===== src/rtl/regfile_wb_ctrl_pkg.sv =====
// regfile_wb_ctrl_pkg: shared defaults and encodings for the register-file write-side controller.
// Contents: DW/AW/QDEPTH defaults, zero-register index, entry valid encodings, reset-active level.
package regfile_wb_ctrl_pkg;
   localparam int DW_DEF     = 32;
   localparam int AW_DEF     = 5;
   localparam int QDEPTH_DEF = 2;
   localparam int ZERO_REG   = 0;
   localparam logic VALID      = 1'b1;
   localparam logic INVALID    = 1'b0;
   localparam logic RST_ACTIVE = 1'b0;
endpackage


===== src/rtl/regfile_wb_ctrl_wb_queue.sv =====
// wb_queue: QDEPTH-entry FIFO of {valid, addr, data} for multi-cycle results.
// Ports: clk, rst (async active-low); push_i/push_addr_i/push_data_i; pop_i;
//        kill_en_i/kill_addr_i invalidate matching entries; head_*_o; full_o/empty_o;
//        ent_*_o expose every slot, index 0 = head (oldest).
module wb_queue
   import regfile_wb_ctrl_pkg::*;
#(
   parameter int DW     = DW_DEF,
   parameter int AW     = AW_DEF,
   parameter int QDEPTH = QDEPTH_DEF
) (
   input  logic              clk,
   input  logic              rst,
   input  logic              push_i,
   input  logic [AW-1:0]     push_addr_i,
   input  logic [DW-1:0]     push_data_i,
   input  logic              pop_i,
   input  logic              kill_en_i,
   input  logic [AW-1:0]     kill_addr_i,
   output logic              head_valid_o,
   output logic [AW-1:0]     head_addr_o,
   output logic [DW-1:0]     head_data_o,
   output logic              full_o,
   output logic              empty_o,
   output logic [QDEPTH-1:0] ent_valid_o,
   output logic [AW-1:0]     ent_addr_o [QDEPTH],
   output logic [DW-1:0]     ent_data_o [QDEPTH]
);
   localparam int CW = $clog2(QDEPTH + 1);
   logic [QDEPTH-1:0] v_q, v_d;
   logic [AW-1:0]     a_q [QDEPTH];
   logic [AW-1:0]     a_d [QDEPTH];
   logic [DW-1:0]     d_q [QDEPTH];
   logic [DW-1:0]     d_d [QDEPTH];
   logic [CW-1:0]     count_q, count_d, widx;
   // Shift-down organisation: slot 0 is always the head, so the forwarding
   // search sees entries in age order without pointer arithmetic.
   always_comb begin
      v_d = v_q;
      a_d = a_q;
      d_d = d_q;
      widx = count_q - CW'(pop_i);
      if (pop_i) begin
         for (int i = 0; i < QDEPTH - 1; i++) begin
            v_d[i] = v_q[i+1];
            a_d[i] = a_q[i+1];
            d_d[i] = d_q[i+1];
         end
         v_d[QDEPTH-1] = INVALID;
      end
      // Killed slots stay occupied; only their valid bit drops.
      for (int i = 0; i < QDEPTH; i++)
         if (kill_en_i && a_d[i] == kill_addr_i) v_d[i] = INVALID;
      for (int i = 0; i < QDEPTH; i++)
         if (push_i && CW'(i) == widx) begin
            v_d[i] = VALID;
            a_d[i] = push_addr_i;
            d_d[i] = push_data_i;
         end
      count_d = count_q + CW'(push_i) - CW'(pop_i);
   end
   always_ff @(posedge clk or negedge rst) begin
      if (!rst) begin
         v_q     <= '0;
         count_q <= '0;
         for (int i = 0; i < QDEPTH; i++) begin
            a_q[i] <= '0;
            d_q[i] <= '0;
         end
      end else begin
         v_q     <= v_d;
         a_q     <= a_d;
         d_q     <= d_d;
         count_q <= count_d;
      end
   end
   assign head_valid_o = v_q[0];
   assign head_addr_o  = a_q[0];
   assign head_data_o  = d_q[0];
   assign full_o       = count_q == CW'(QDEPTH);
   assign empty_o      = count_q == '0;
   assign ent_valid_o  = v_q;
   assign ent_addr_o   = a_q;
   assign ent_data_o   = d_q;
endmodule


===== src/rtl/regfile_wb_ctrl.sv =====
// regfile_wb_ctrl: merges pipeline write-back and queued multi-cycle results onto one register-file write port.
// Ports: clk, rst (async active-low); p_* pipeline results (always accepted);
//        m_valid/m_ready/m_* multi-cycle handshake; we/waddr/wdata registered write port;
//        fa_*/fb_* forwarding lookups; busy = queue non-empty or we.
// Build option: REGFILE_WB_FWD_EN enables the forwarding search; otherwise lookups return 0.
module regfile_wb_ctrl
   import regfile_wb_ctrl_pkg::*;
#(
   parameter int DW     = DW_DEF,
   parameter int AW     = AW_DEF,
   parameter int QDEPTH = QDEPTH_DEF
) (
   input  logic          clk,
   input  logic          rst,
   input  logic          p_valid,
   input  logic [AW-1:0] p_waddr,
   input  logic [DW-1:0] p_wdata,
   input  logic          m_valid,
   output logic          m_ready,
   input  logic [AW-1:0] m_waddr,
   input  logic [DW-1:0] m_wdata,
   output logic          we,
   output logic [AW-1:0] waddr,
   output logic [DW-1:0] wdata,
   input  logic [AW-1:0] fa_addr,
   output logic          fa_hit,
   output logic [DW-1:0] fa_data,
   input  logic [AW-1:0] fb_addr,
   output logic          fb_hit,
   output logic [DW-1:0] fb_data,
   output logic          busy
);
   localparam logic [AW-1:0] ZR = AW'(ZERO_REG);
   logic          we_q, we_d;
   logic [AW-1:0] waddr_q, waddr_d;
   logic [DW-1:0] wdata_q, wdata_d;
   logic          p_wr, m_acc, m_live, pop, bypass, push;
   logic          head_valid, full, empty;
   logic [AW-1:0] head_addr;
   logic [DW-1:0] head_data;
   logic [QDEPTH-1:0] ev;
   logic [AW-1:0]     ea [QDEPTH];
   logic [DW-1:0]     ed [QDEPTH];
   // Slot availability comes from the registered count only, and the port is
   // closed for the whole time reset is held.
   assign m_ready = (rst != RST_ACTIVE) && !full;
   assign m_acc   = m_valid && m_ready;
   assign m_live  = m_acc && m_waddr != ZR;
   assign p_wr    = p_valid && p_waddr != ZR;
   assign pop     = !p_wr && !empty;
   assign bypass  = !p_wr && empty && m_live;
   // A same-cycle m write to the pipeline's destination is older and is dropped.
   assign push    = m_live && !bypass && !(p_wr && m_waddr == p_waddr);
   wb_queue #(.DW(DW), .AW(AW), .QDEPTH(QDEPTH)) u_queue (
      .clk         (clk),
      .rst         (rst),
      .push_i      (push),
      .push_addr_i (m_waddr),
      .push_data_i (m_wdata),
      .pop_i       (pop),
      .kill_en_i   (p_wr),
      .kill_addr_i (p_waddr),
      .head_valid_o(head_valid),
      .head_addr_o (head_addr),
      .head_data_o (head_data),
      .full_o      (full),
      .empty_o     (empty),
      .ent_valid_o (ev),
      .ent_addr_o  (ea),
      .ent_data_o  (ed)
   );
   // A popped killed entry issues nothing; address/data hold.
   always_comb begin
      we_d    = p_wr || (pop && head_valid) || bypass;
      waddr_d = p_wr ? p_waddr : (pop && head_valid) ? head_addr : bypass ? m_waddr : waddr_q;
      wdata_d = p_wr ? p_wdata : (pop && head_valid) ? head_data : bypass ? m_wdata : wdata_q;
   end
   always_ff @(posedge clk or negedge rst) begin
      if (!rst) begin
         we_q    <= 1'b0;
         waddr_q <= '0;
         wdata_q <= '0;
      end else begin
         we_q    <= we_d;
         waddr_q <= waddr_d;
         wdata_q <= wdata_d;
      end
   end
   assign we    = we_q;
   assign waddr = waddr_q;
   assign wdata = wdata_q;
   assign busy  = !empty || we_q;
`ifdef REGFILE_WB_FWD_EN
   // Oldest first so later (younger) matches override: output register, then head..tail.
   always_comb begin
      fa_hit  = we_q && waddr_q == fa_addr && fa_addr != ZR;
      fa_data = fa_hit ? wdata_q : '0;
      fb_hit  = we_q && waddr_q == fb_addr && fb_addr != ZR;
      fb_data = fb_hit ? wdata_q : '0;
      for (int i = 0; i < QDEPTH; i++) begin
         if (ev[i] && ea[i] == fa_addr && fa_addr != ZR) begin
            fa_hit  = 1'b1;
            fa_data = ed[i];
         end
         if (ev[i] && ea[i] == fb_addr && fb_addr != ZR) begin
            fb_hit  = 1'b1;
            fb_data = ed[i];
         end
      end
   end
`else
   logic unused_fwd;
   always_comb begin
      unused_fwd = ^{fa_addr, fb_addr, ev};
      for (int i = 0; i < QDEPTH; i++) unused_fwd = unused_fwd ^ (^ea[i]) ^ (^ed[i]);
   end
   assign fa_hit  = 1'b0;
   assign fa_data = '0;
   assign fb_hit  = 1'b0;
   assign fb_data = '0;
`endif
endmodule


===== config.mk =====
export PLATFORM = asap7
export DESIGN_NAME = regfile_wb_ctrl
export DESIGN_NICKNAME = d
export VERILOG_FILES = /design/src/rtl/regfile_wb_ctrl_pkg.sv /design/src/rtl/regfile_wb_ctrl_wb_queue.sv /design/src/rtl/regfile_wb_ctrl.sv
export SDC_FILE = /design/constraint.sdc
export NUM_CORES = 1
export LEC_CHECK = 0
export ABC_AREA = 1
export CORE_AREA = 1 1 17.3 17.5
export CORNER = BC
export DETAILED_ROUTE_END_ITERATION = 8
export DIE_AREA = 0 0 18.3 18.5
export DONT_BUFFER_PORTS = 1
export PLACE_DENSITY = 0.67
export RECOVER_POWER = 100
export SYNTH_ARGS = -nofsm -noshare
export SYNTH_HDL_FRONTEND = slang
export SYNTH_HIERARCHICAL = 1
export SYNTH_MINIMUM_KEEP_SIZE = 0
export SYNTH_SLANG_ARGS = --single-unit

===== constraint.sdc =====
# times in ps, capacitances in fF
create_clock -name clk -period 499 [get_ports clk]
set_input_delay 99.8 -clock clk [delete_from_list [all_inputs] [get_ports clk]]
set_output_delay 99.8 -clock clk [all_outputs]
set_load 5 [all_outputs]

After elaboration in Yosys (flattened, before gate mapping)
Index checks and enable logic that the tools add are counted.
Storage, ports and cells
  register bits: 116
  bits of input ports: 88
  word-level logic and storage cells: 64
Operators by class
  add/subtract/negate cells: 3
  equal/unequal tests: 5
  mux-type cells: 15
  reduce and logical (&&, ||, !) cells: 31
Operator list (number)
  $mux W32: 5
  $mux W5: 5
  $eq A5 B5 Y1: 3
  $logic_and A1 B1 Y1: 15
  $reduce_bool A5 Y1: 2
  $reduce_bool A3 Y1: 3
  $logic_not A1 Y1: 5
  $logic_not A2 Y1: 2
  $mux W1: 4
  $sub A2 B1 Y2: 2
  $logic_or A1 B1 Y1: 3
  $add A2 B1 Y2: 1
  $eq A1 B2 Y1 const A: 1
  $eq A2 B2 Y1 const B: 1
  $mux W2: 1
  $reduce_bool A2 Y1: 1

Logic depth before layout (Yosys ltp)
Gate-level depths: netlist (run 1).
  depth in word-level cells: 11
  depth in mapped cells: 14

Cells and area by module
Netlist (run 1), hierarchy kept.
By module, submodules not included
  wb_queue: times used 1, cells each 505, area an instance 65.960 um^2, seq. area each 29.568 um^2
  regfile_wb_ctrl: times used 1, cells each 513, area an instance 63.948 um^2, seq. area each 14.405 um^2

Least setup slack after synthesis (run 1)
Ideal clock, no wire load.
  path type: input-to-reg
  from: input p_waddr[1]
  to: register u_queue.d_q, in the netlist u_queue/ent_data_o[12]
  setup time: 14.6 ps
  arrival: 302.4 ps
  required time: 484.4 ps
  slack: 182.0 ps
  cell stages on the path: 12
  cell sequence: NOR2x1 -> AOI21x1 -> NOR2x2 -> BUFx2 -> BUFx6f -> AND2x4 -> NOR2x2 -> AO21x2 -> NAND2x2 -> BUFx6f -> BUFx4f -> OA21x2
RTL lines
  from (decl): RTL line regfile_wb_ctrl.sv:16  | input logic [AW-1:0] p_waddr,
  $reduce_bool A5 Y1: RTL line regfile_wb_ctrl.sv:49  | assign p_wr = p_valid && p_waddr != ZR;
  $logic_and A1 B1 Y1: RTL line regfile_wb_ctrl.sv:49
  $logic_not A1 Y1: RTL line regfile_wb_ctrl.sv:50  | assign pop = !p_wr && !empty;
  $logic_and A1 B1 Y1: RTL line regfile_wb_ctrl.sv:50
  via pop: RTL line regfile_wb_ctrl.sv:37  | logic p_wr, m_acc, m_live, pop, bypass, push;
  $sub A2 B1 Y2: RTL line regfile_wb_ctrl_wb_queue.sv:42  | widx = count_q - CW'(pop_i);
  $eq A1 B2 Y1: RTL line regfile_wb_ctrl_wb_queue.sv:55  | if (push_i && CW'(i) == widx) begin
  $logic_and A1 B1 Y1: RTL line regfile_wb_ctrl_wb_queue.sv:55
  to (signal, indexed assignment): RTL line regfile_wb_ctrl_wb_queue.sv:68  | d_q[i] <= '0;
  to (signal assigned): RTL line regfile_wb_ctrl_wb_queue.sv:73  | d_q <= d_d;
  to (decl): RTL line regfile_wb_ctrl_wb_queue.sv:33  | logic [DW-1:0] d_q [QDEPTH];
The timed path passes the listed nets, and every way through them passes these cells.
A chain may end at the register's enable or synchronous reset.

Final worst setup path (run 1)
  from: register u_queue.count_q[0]
  to: register u_queue.d_q, in the netlist u_queue/ent_data_o[12]
RTL lines
  from (decl): RTL line regfile_wb_ctrl_wb_queue.sv:35  | logic [CW-1:0] count_q, count_d, widx;
  from (signal assigned): RTL line regfile_wb_ctrl_wb_queue.sv:74  | count_q <= count_d;
  $logic_not A2 Y1 (*): RTL line regfile_wb_ctrl_wb_queue.sv:81  | assign empty_o = count_q == '0;
  via empty: RTL line regfile_wb_ctrl.sv:38  | logic head_valid, full, empty;
  parallel branches: the longest is 5 deep, another holds $sub A2 B1 Y2
  $logic_and A1 B1 Y1 (*): RTL line regfile_wb_ctrl_wb_queue.sv:55
Mark *: on every way through the listed nets, which the timed path passes.

==> reports/qor.csv, run 1 <==
metric;value;unit
outcome;complete, but fails checks;
violations;capacitance limit;
cts_buffer_depth;2;
avgSynthCellArea;0.128;um^2
cts_sinks;116;
cts.repair.resized;0;
drc;0;
wire_per_inst;2.12;um
period_share;82.8;%
critPathSlowestCell;NAND2x1;
vdd_drop_max;6.66;mV
first_global_vias;7090;
cts_hold_buf;0;
instances_no_fill;1187;
h-tree-depth;4;
rows;60;
die_height;18.5;um
fillers;1402;
insertion_delay;63;ps
max_freq;2420;MHz
cts_tree;done;
final_nets;1142;
io_pins;194;
hold_viol;0;
grt_pass1_wl;3880;um
period_minus_slack;413;ps
numCtsBuffers;17;
rsz0062_at_grt;false;
setup_viol;0;
syn_inst;1012;
cp_top_family;simple AND/OR/NAND/NOR gates;
crit_chain;AND2x2 -> NOR2x1 -> XOR2x2 -> NOR2x1 -> NAND2x1 -> BUFx2 -> OA21x2;
die-area;339;um^2
start_util;49.2;%
crit_arrival;460;ps
synthToLayoutAreaGrowth;2.15;%
drv_cap;1;
grt.total_usage;9.02;%
slowest_delay;81;ps
grt_max_degree;119;
core;263;um^2
path_max_fanout;27;
first_pass_iters;4;
path_buf_inv;1;
gp_congestion;0.550;
dpl.hpwl;1680;um
drt_iter0_markers;184;
finalWirelength;2520;um
tightest_slew;306;ps
cp_common_cell;NOR2x1;
die_w;18.3;um
postCtsSetupRepairBufs;0;
worstSetupPathType;register to register;
vias_per_cell;6.62;
postRouteAntennaNets;0;
port_buffers;0;
clkTransAtPathRegs;13;ps
slew_headroom;4.34;%
overflow;0;
end_kind;register;
finalMaxSlewViolations;0;
ys_warn_count;33;
p_leak;62.4;nW
antennaDiodeCount;0;
placed_cells;1155;
tns;0;ps
layout-drive-gt1-share;16.5;%
power_density;17100;mW/mm^2
start_kind;register;
syn_area;130;um^2
vias;7863;
root_buffer;BUFx4;
hold_path_class;primary input to async pin;
clock_skew;3.55;ps
cp.required;546;ps
-- layout by cell type, fill, tap and decap left out, types with 34 or more instances in the layout --
cell           n
INVx1        162
NOR2x1        57
TIELOx1       66
OAI21x1       80
NAND2x1      124
TIEHIx1      116
NAND3x1       35
OA21x2        39
DFFASRHQNx1  116
AOI21x1       80
AO31x2        34
AND3x1        34
-- path summary, 6_finish.rpt --
check / cells after the start / endpoint / slack (ps) / start
min in group clk: 2 / u_queue/head_data_o[18]$_DFFE_PN0P_ / 36 / m_wdata[18]
worst max-delay path: 7 / u_queue/ent_data_o[12]$_DFFE_PN0P_ / 86 / u_queue/count_q[0]$_DFF_PN0_
max in group asynchronous: 0 / wdata[29]$_DFFE_PN0P_ / 439 / rst
worst min-delay path: 0 / u_queue/ent_data_o[18]$_DFFE_PN0P_ / 22 / rst
worst max register to register: 7 / u_queue/ent_data_o[12]$_DFFE_PN0P_ / 86 / u_queue/count_q[0]$_DFF_PN0_
worst min register to register: 2 / u_queue/ent_data_o[16]$_DFFE_PN0P_ / 48 / u_queue/ent_data_o[16]$_DFFE_PN0P_
-- report_power, final --
part	switching (mW)	total (mW)	internal (mW)
clock	0.163	0.416	0.252
sequential	0.0821	0.690	0.608
combinational	0.730	1.16	0.426
total	0.976	2.26	1.29
-- worst register-to-register path, stage by stage, from the launching register on --
cell and delay [ps]:
DFFASRHQNx1 54, AND2x2 31, NOR2x1 74, XOR2x2 50, NOR2x1 12, NAND2x1 81
BUFx2 67, OA21x2 29
-- per-stage QoR --
step                      power, mW  hold slack (ps)  cell area [um^2]  utilization, %  worst slack, ps
after floorplan                1.86             46.6               137               -              182
after global placement         1.84             47.5               127            48.4              115
after detailed placement       1.84             47.8               127            48.4              117
after CTS                      2.26             21.2               133            50.4              159
after global routing           2.34             20.6               132            50.3             73.6
final                          2.26             21.8               132            50.3             86.0
-- flip-flops by register name, summed over array words and instances (netlist names) --
signal and cells:
wdata 32, u_queue/head_data_o 32, waddr 5, u_queue/head_addr_o 5, u_queue/ent_data_o 32, u_queue/count_q 2, we 1, u_queue/ent_valid_o 2
u_queue/ent_addr_o 5
-- layer usage --
layer  wire (um)  vias up  track usage, %
M7             0        -               0
M1             -     2980               -
M4           276       94            4.03
M3          1080      468            15.4
M5           103        0            2.76
M6             0        0               0
M2          1060     4321            22.6
-- layout make-up --
type                    instances  area, um^2  area share [%]
clock buffers                  22        4.32            3.26
clock inverters                10       0.846           0.639
inverters                     167        7.38            5.57
multi-input cells             560        63.5            47.9
flip-flops and latches        116        44.0            33.2
well taps                     120        3.50            2.64
tie cells                     182        7.96            6.01
repair buffers                 10       0.948           0.716
(Power assumes the default switching activity.)
==> inputs of run 2 (changes only) <==
--- a/config.mk
+++ b/config.mk
@@ -5,11 +5,11 @@
 export SDC_FILE = /design/constraint.sdc
 export NUM_CORES = 1
 export LEC_CHECK = 0
-export ABC_AREA = 1
-export CORE_AREA = 1 1 17.3 17.5
+export ABC_AREA = 0
+export CORE_AREA = 1 1 16.3 16.5
 export CORNER = BC
 export DETAILED_ROUTE_END_ITERATION = 8
-export DIE_AREA = 0 0 18.3 18.5
+export DIE_AREA = 0 0 17.3 17.5
 export DONT_BUFFER_PORTS = 1
 export PLACE_DENSITY = 0.67
 export RECOVER_POWER = 100
==> constraint.sdc (replaced) <==
# times in ps, capacitances in fF
create_clock -name clk -period 390 [get_ports clk]
set_input_delay 78 -clock clk [delete_from_list [all_inputs] [get_ports clk]]
set_output_delay 78 -clock clk [all_outputs]
set_load 5 [all_outputs]
==> run 2 against run 1 <==
  * The run now ends clean
  * Final cell count down 16%
  * Setup slack worse by 40 ps
  * Sequential power up 39%
  * Critical endpoint is now wdata[28]$_DFFE_PN0P_
  * Largest power group unchanged
==> reports/qor.csv, run 2 <==
metric;value;unit;change
dpl.hpwl;1470;um;was 1680 um
finalMaxSlewViolations;0;;unchanged
placed_cells;969;;was 1155
drt_iter0_markers;276;;was 184
tns;0;ps;unchanged
worst-r2r-cell-count;7;;unchanged
cp.depth;7;;unchanged
critPathSlowestCell;DFFASRHQNx1;;was NAND2x1
instances_no_fill;1000;;was 1187
cts.repair.resized;0;;unchanged
final_util;50.4;%;was 50.3%
clkTransAtPathRegs;11;ps;was 13 ps
path_buf_inv;3;;was 1
slew_headroom;43.8;%;was 4.34%
cts_sinks;116;;unchanged
wire_per_inst;2.30;um;was 2.12 um
crit_arrival;390;ps;was 460 ps
syn_area;115;um^2;was 130 um^2
power;2.82;mW;was 2.26 mW
layout-drive-gt1-share;26.2;%;was 16.5%
seqPwrFrac;34.1;%;was 30.5%
p_sw_share;37.9;%;was 43.1%
setup_viol;0;;unchanged
syn_inst;824;;was 1012
cp.required;436;ps;was 546 ps
avgSynthCellArea;0.139;um^2;was 0.128 um^2
rsz0062_at_grt;false;;unchanged
clockPowerShare;19.4;%;was 18.4%
period_share;88.1;%;was 82.8%
period_minus_slack;344;ps;was 413 ps
path_max_fanout;32;;was 27
power.switching;1.07;mW;was 976 uW
worstSetupPathType;register to register;;unchanged
end_kind;register;;unchanged
grt.total_usage;9.10;%;was 9.02%
setup_ws;46.4;ps;was 86.0 ps
antennaDiodeCount;0;;unchanged
slowest_delay;59;ps;was 81 ps
io_pins;194;;unchanged
h-tree-depth;4;;unchanged
holdWs;6.03;ps;was 21.8 ps
insertion_delay;62;ps;was 63 ps
root_buffer;BUFx4;;unchanged
hold_path_class;primary input to async pin;;unchanged
postCtsSetupRepairBufs;0;;unchanged
dp_worst_setup_slack;64.7;ps;was 117 ps
p_leak;54.8;nW;was 62.4 nW
p_comb_share;46.4;%;was 51.1%
first_global_vias;6589;;was 7090
outcome;finished clean;;was complete, but fails checks
postRouteAntennaNets;0;;unchanged
clock_skew;3.08;ps;was 3.55 ps
vias;7149;;was 7863
place_area;113;um^2;was 127 um^2
intPower;1.75;mW;was 1.29 mW
ys_warn_count;33;;unchanged
hold_viol;0;;unchanged
rows;57;;was 60
fillers;1210;;was 1402
first_pass_iters;5;;was 4
core;234;um^2;was 263 um^2
die_w;17.3;um;was 18.3 um
grt_pass1_wl;3510;um;was 3880 um
fin_area;118;um^2;was 132 um^2
cts_tree;done;;unchanged
power_density;23800;mW/mm^2;was 17100 mW/mm^2
drc;0;;unchanged
overflow;0;;unchanged
mostFrequentLayoutCells;DFFASRHQNx1 (116), TIEHIx1 (116), INVx1 (113);;was INVx1 (162), NAND2x1 (124), DFFASRHQNx1 (116), TIEHIx1 (116)
synthToLayoutAreaGrowth;2.79;%;was 2.15%
vdd_drop_max;5.78;mV;was 6.66 mV
grt_max_degree;119;;unchanged
cts_buffer_depth;2;;unchanged
numCtsBuffers;17;;unchanged
cp_top_family;buffers and inverters;;was simple AND/OR/NAND/NOR gates
drv_cap;0;;was 1
die-area;303;um^2;was 339 um^2
cp_common_cell;BUFx2;;was NOR2x1
final_nets;962;;was 1142
cts_hold_buf;0;;unchanged
start_kind;register;;unchanged
max_freq;2910;MHz;was 2420 MHz
tightest_slew;180;ps;was 306 ps
multi_input_area;51.1;um^2;was 63.5 um^2
start_util;49.0;%;was 49.2%
port_buffers;0;;unchanged
finalWirelength;2300;um;was 2520 um
vias_per_cell;7.15;;was 6.62
crit_chain;AND2x2 -> INVx1 -> BUFx2 -> NAND2x1 -> BUFx2 -> AO221x1 -> AO31x2;;was AND2x2 -> NOR2x1 -> XOR2x2 -> NOR2x1 -> NAND2x1 -> BUFx2 -> OA21x2
seqCellArea;44.0;um^2;unchanged
gp_congestion;0.527;;was 0.550
die_height;17.5;um;was 18.5 um
[run 2: worst paths after layout]
kind	startpoint	to	slack, ps
hold / removal	rst	wdata[5]$_DFFE_PN0P_	6
setup reg to reg	u_queue/count_q[0]$_DFF_PN0_	wdata[28]$_DFFE_PN0P_	46
max in group asynchronous	rst	u_queue/head_data_o[2]$_DFFE_PN0P_	332
min in group clk	m_wdata[17]	u_queue/head_data_o[17]$_DFFE_PN0P_	17
setup / recovery	u_queue/count_q[0]$_DFF_PN0_	wdata[28]$_DFFE_PN0P_	46
hold reg to reg	u_queue/ent_valid_o[1]$_DFFE_PN0P_	u_queue/ent_valid_o[1]$_DFFE_PN0P_	46
[run 2: cell type report]
| class | count | area share [%] |
|---|---|---|
| inverter | 116 | 4.36 |
| clock buffer | 26 | 4.12 |
| tap | 114 | 2.81 |
| tie | 182 | 6.74 |
| sequential | 116 | 37.2 |
| timing repair buffer | 14 | 1.06 |
| clock inverter | 5 | 0.370 |
| multi-input combinational | 427 | 43.3 |
[run 2: power groups by stage]
stage | sequential [mW] | combinational (mW) | clock [mW]
after floorplan | 0.953 | 1.36 | 0
after global placement | 0.969 | 1.30 | 0
after detailed placement | 0.971 | 1.31 | 0
after CTS | 0.963 | 1.31 | 0.551
after global routing | 0.975 | 1.36 | 0.566
final | 0.962 | 1.31 | 0.547
[run 2: layer usage]
metal	wire, um	GRT usage (%)
M7	0	0
M3	1040	17.3
M4	263	3.45
M2	858	20.9
M6	0	0
M5	132	3.32
==> inputs of run 3 (changes only) <==
==> constraint.sdc (replaced) <==
# times in ps, capacitances in fF
create_clock -name clk -period 421 [get_ports clk]
set_input_delay 84.2 -clock clk [delete_from_list [all_inputs] [get_ports clk]]
set_output_delay 84.2 -clock clk [all_outputs]
set_load 5 [all_outputs]
==> run 3 against run 2 <==
  * Sequential power decreased by 7.5%
  * Final area about the same
  * Critical path depth unchanged
  * Combinational power decreased by 8%
  * Global-route usage decreased by 0.080 points
  * Non-clock buffer count unchanged
  * Flip-flop and latch count unchanged
  * Sequential share of layout area about the same
  * Clock skew increased by 0.57 ps
  * Setup slack improved by 22 ps
  * Largest cell class unchanged
==> reports/qor.csv, run 3 (synthesized netlist as in run 2, its figures left out) <==
metric;value;unit;change
m4_length;237;um;was 263 um
tns;0;ps;unchanged
rows;57;;unchanged
fin_area;118;um^2;about the same
hold_viol;0;;unchanged
m3_length;1020;um;was 1040 um
insertion_delay;61;ps;was 62 ps
r2r_slack;68;ps;was 46 ps
port_buffers;0;;unchanged
dpl.hpwl;1500;um;was 1470 um
period_minus_slack;353;ps;was 344 ps
final_nets;962;;unchanged
mostFrequentLayoutCells;DFFASRHQNx1 (116), TIEHIx1 (116), INVx1 (113);;unchanged
die_w;17.3;um;unchanged
path_buf_inv;3;;unchanged
cts.repair.resized;0;;unchanged
die-area;303;um^2;unchanged
antennaDiodeCount;0;;unchanged
crit_chain;AND2x2 -> INVx1 -> BUFx2 -> AO22x1 -> NOR2x2 -> INVx4 -> AO31x2;;was AND2x2 -> INVx1 -> BUFx2 -> NAND2x1 -> BUFx2 -> AO221x1 -> AO31x2
vdd_drop_max;5.29;mV;was 5.78 mV
start_kind;register;;unchanged
vias_per_cell;7.08;;was 7.15
postRouteAntennaNets;0;;unchanged
rsz0062_at_grt;false;;unchanged
root_buffer;BUFx4;;unchanged
cts_buffer_depth;2;;unchanged
seqCellArea;44.0;um^2;unchanged
critPathSlowestCell;AO22x1;;was DFFASRHQNx1
gp_congestion;0.532;;was 0.527
end_kind;register;;unchanged
core;234;um^2;unchanged
multi_input_area;51.1;um^2;unchanged
postCtsSetupRepairBufs;0;;unchanged
outcome;finished clean;;unchanged
max_freq;2840;MHz;was 2910 MHz
first_pass_iters;5;;unchanged
power_density;22100;mW/mm^2;was 23800 mW/mm^2
hold_path_class;primary input to async pin;;unchanged
period_share;83.7;%;was 88.1%
finalWirelength;2270;um;was 2300 um
tightest_slew;174;ps;was 180 ps
start_util;49.0;%;unchanged
drv_cap;0;;unchanged
cp_top_family;buffers and inverters;;unchanged
synthToLayoutAreaGrowth;2.86;%;was 2.79%
h-tree-depth;4;;unchanged
path_max_fanout;39;;was 32
place_area;113;um^2;about the same
cts_hold_buf;0;;unchanged
wire_per_inst;2.27;um;was 2.30 um
vias;7080;;was 7149
overflow;0;;unchanged
crit_arrival;398;ps;was 390 ps
grt_pass1_wl;3450;um;was 3510 um
layout-drive-gt1-share;26.2;%;unchanged
slowest_delay;67;ps;was 59 ps
cp.required;467;ps;was 436 ps
grt.total_usage;9.02;%;was 9.10%
cts_tree;done;;unchanged
numCtsBuffers;17;;unchanged
finalMaxSlewViolations;0;;unchanged
drt_iter0_markers;231;;was 276
die_height;17.5;um;unchanged
clkTransAtPathRegs;11;ps;about the same
cts_sinks;116;;unchanged
io_pins;194;;unchanged
wl_m2;885;um;was 858 um
slew_headroom;45.5;%;was 43.8%
worst-r2r-cell-count;7;;unchanged
drc;0;;unchanged
timing.rr.start;u_queue/count_q[0]$_DFF_PN0_;;unchanged
clock_skew;3.65;ps;was 3.08 ps
worstSetupPathType;register to register;;unchanged
grt_max_degree;119;;unchanged
first_global_vias;6385;;was 6589
p_leak;54.9;nW;was 54.8 nW
setup_viol;0;;unchanged
fillers;1203;;was 1210
r2r-end;wdata[10]$_DFFE_PN0P_;;was wdata[28]$_DFFE_PN0P_
run 3: changes by cell type in the layout (fill, tap and decap cells not counted):
| cell | before | now |
|---|---|---|
| INVx5 | 1 | 2 |
| BUFx2 | 9 | 8 |
| INVx4 | 4 | 2 |
| BUFx6f | 2 | 3 |
| INVx3 | 1 | 2 |
run 3: per-stage QoR:
stage               cells  power, mW  setup WS (ps)  hold slack [ps]  util, %
floorplan            1003       2.14            102             43.2        -
global placement      969       2.10           54.5             44.6     48.3
detailed placement    969       2.11           53.1             44.5     48.3
CTS                  1000       2.62            107             4.35     50.5
global route         1000       2.69           55.5             4.54     50.4
finish               1000       2.61           68.4             6.28     50.4
run 3: layout make-up:
cell class,instances,area share [%]
multi-input cells,427,43.3
flip-flops and latches,116,37.2
tie cells,182,6.74
inverters,116,4.36
clock buffers,26,4.12
well taps,114,2.81
repair buffers,14,1.12
clock inverters,5,0.370
run 3: per-layer routing:
layer,vias to the layer above,share of wire (%),track usage [%]
M4,122,10,3.10
M7,-,0,0
M3,507,45,16.6
M1,2556,-,-
M6,0,0,0
M2,3895,39,21.5
M5,0,5.8,3.47
run 3: how the worst max path moves through the flow:
stage	startpoint	end	cells past startpoint
after detailed placement	p_waddr[2]	u_queue/head_data_o[29]$_DFFE_PN0P_	7
after global placement	p_waddr[2]	u_queue/head_data_o[30]$_DFFE_PN0P_	7
after CTS	u_queue/count_q[1]$_DFF_PN0_	wdata[19]$_DFFE_PN0P_	7
after floorplan	p_waddr[2]	u_queue/ent_data_o[22]$_DFFE_PN0P_	12
after global routing	u_queue/count_q[0]$_DFF_PN0_	wdata[16]$_DFFE_PN0P_	7
final	u_queue/count_q[0]$_DFF_PN0_	wdata[10]$_DFFE_PN0P_	7
run 3: where the power goes:
group | total (mW) | leakage [nW] | internal [mW] | switching (mW)
Sequential | 0.890 | 14.2 | 0.728 | 0.163
Clock | 0.506 | 4.88 | 0.325 | 0.181
Combinational | 1.21 | 35.8 | 0.572 | 0.641
Total | 2.61 | 54.9 | 1.62 | 0.985
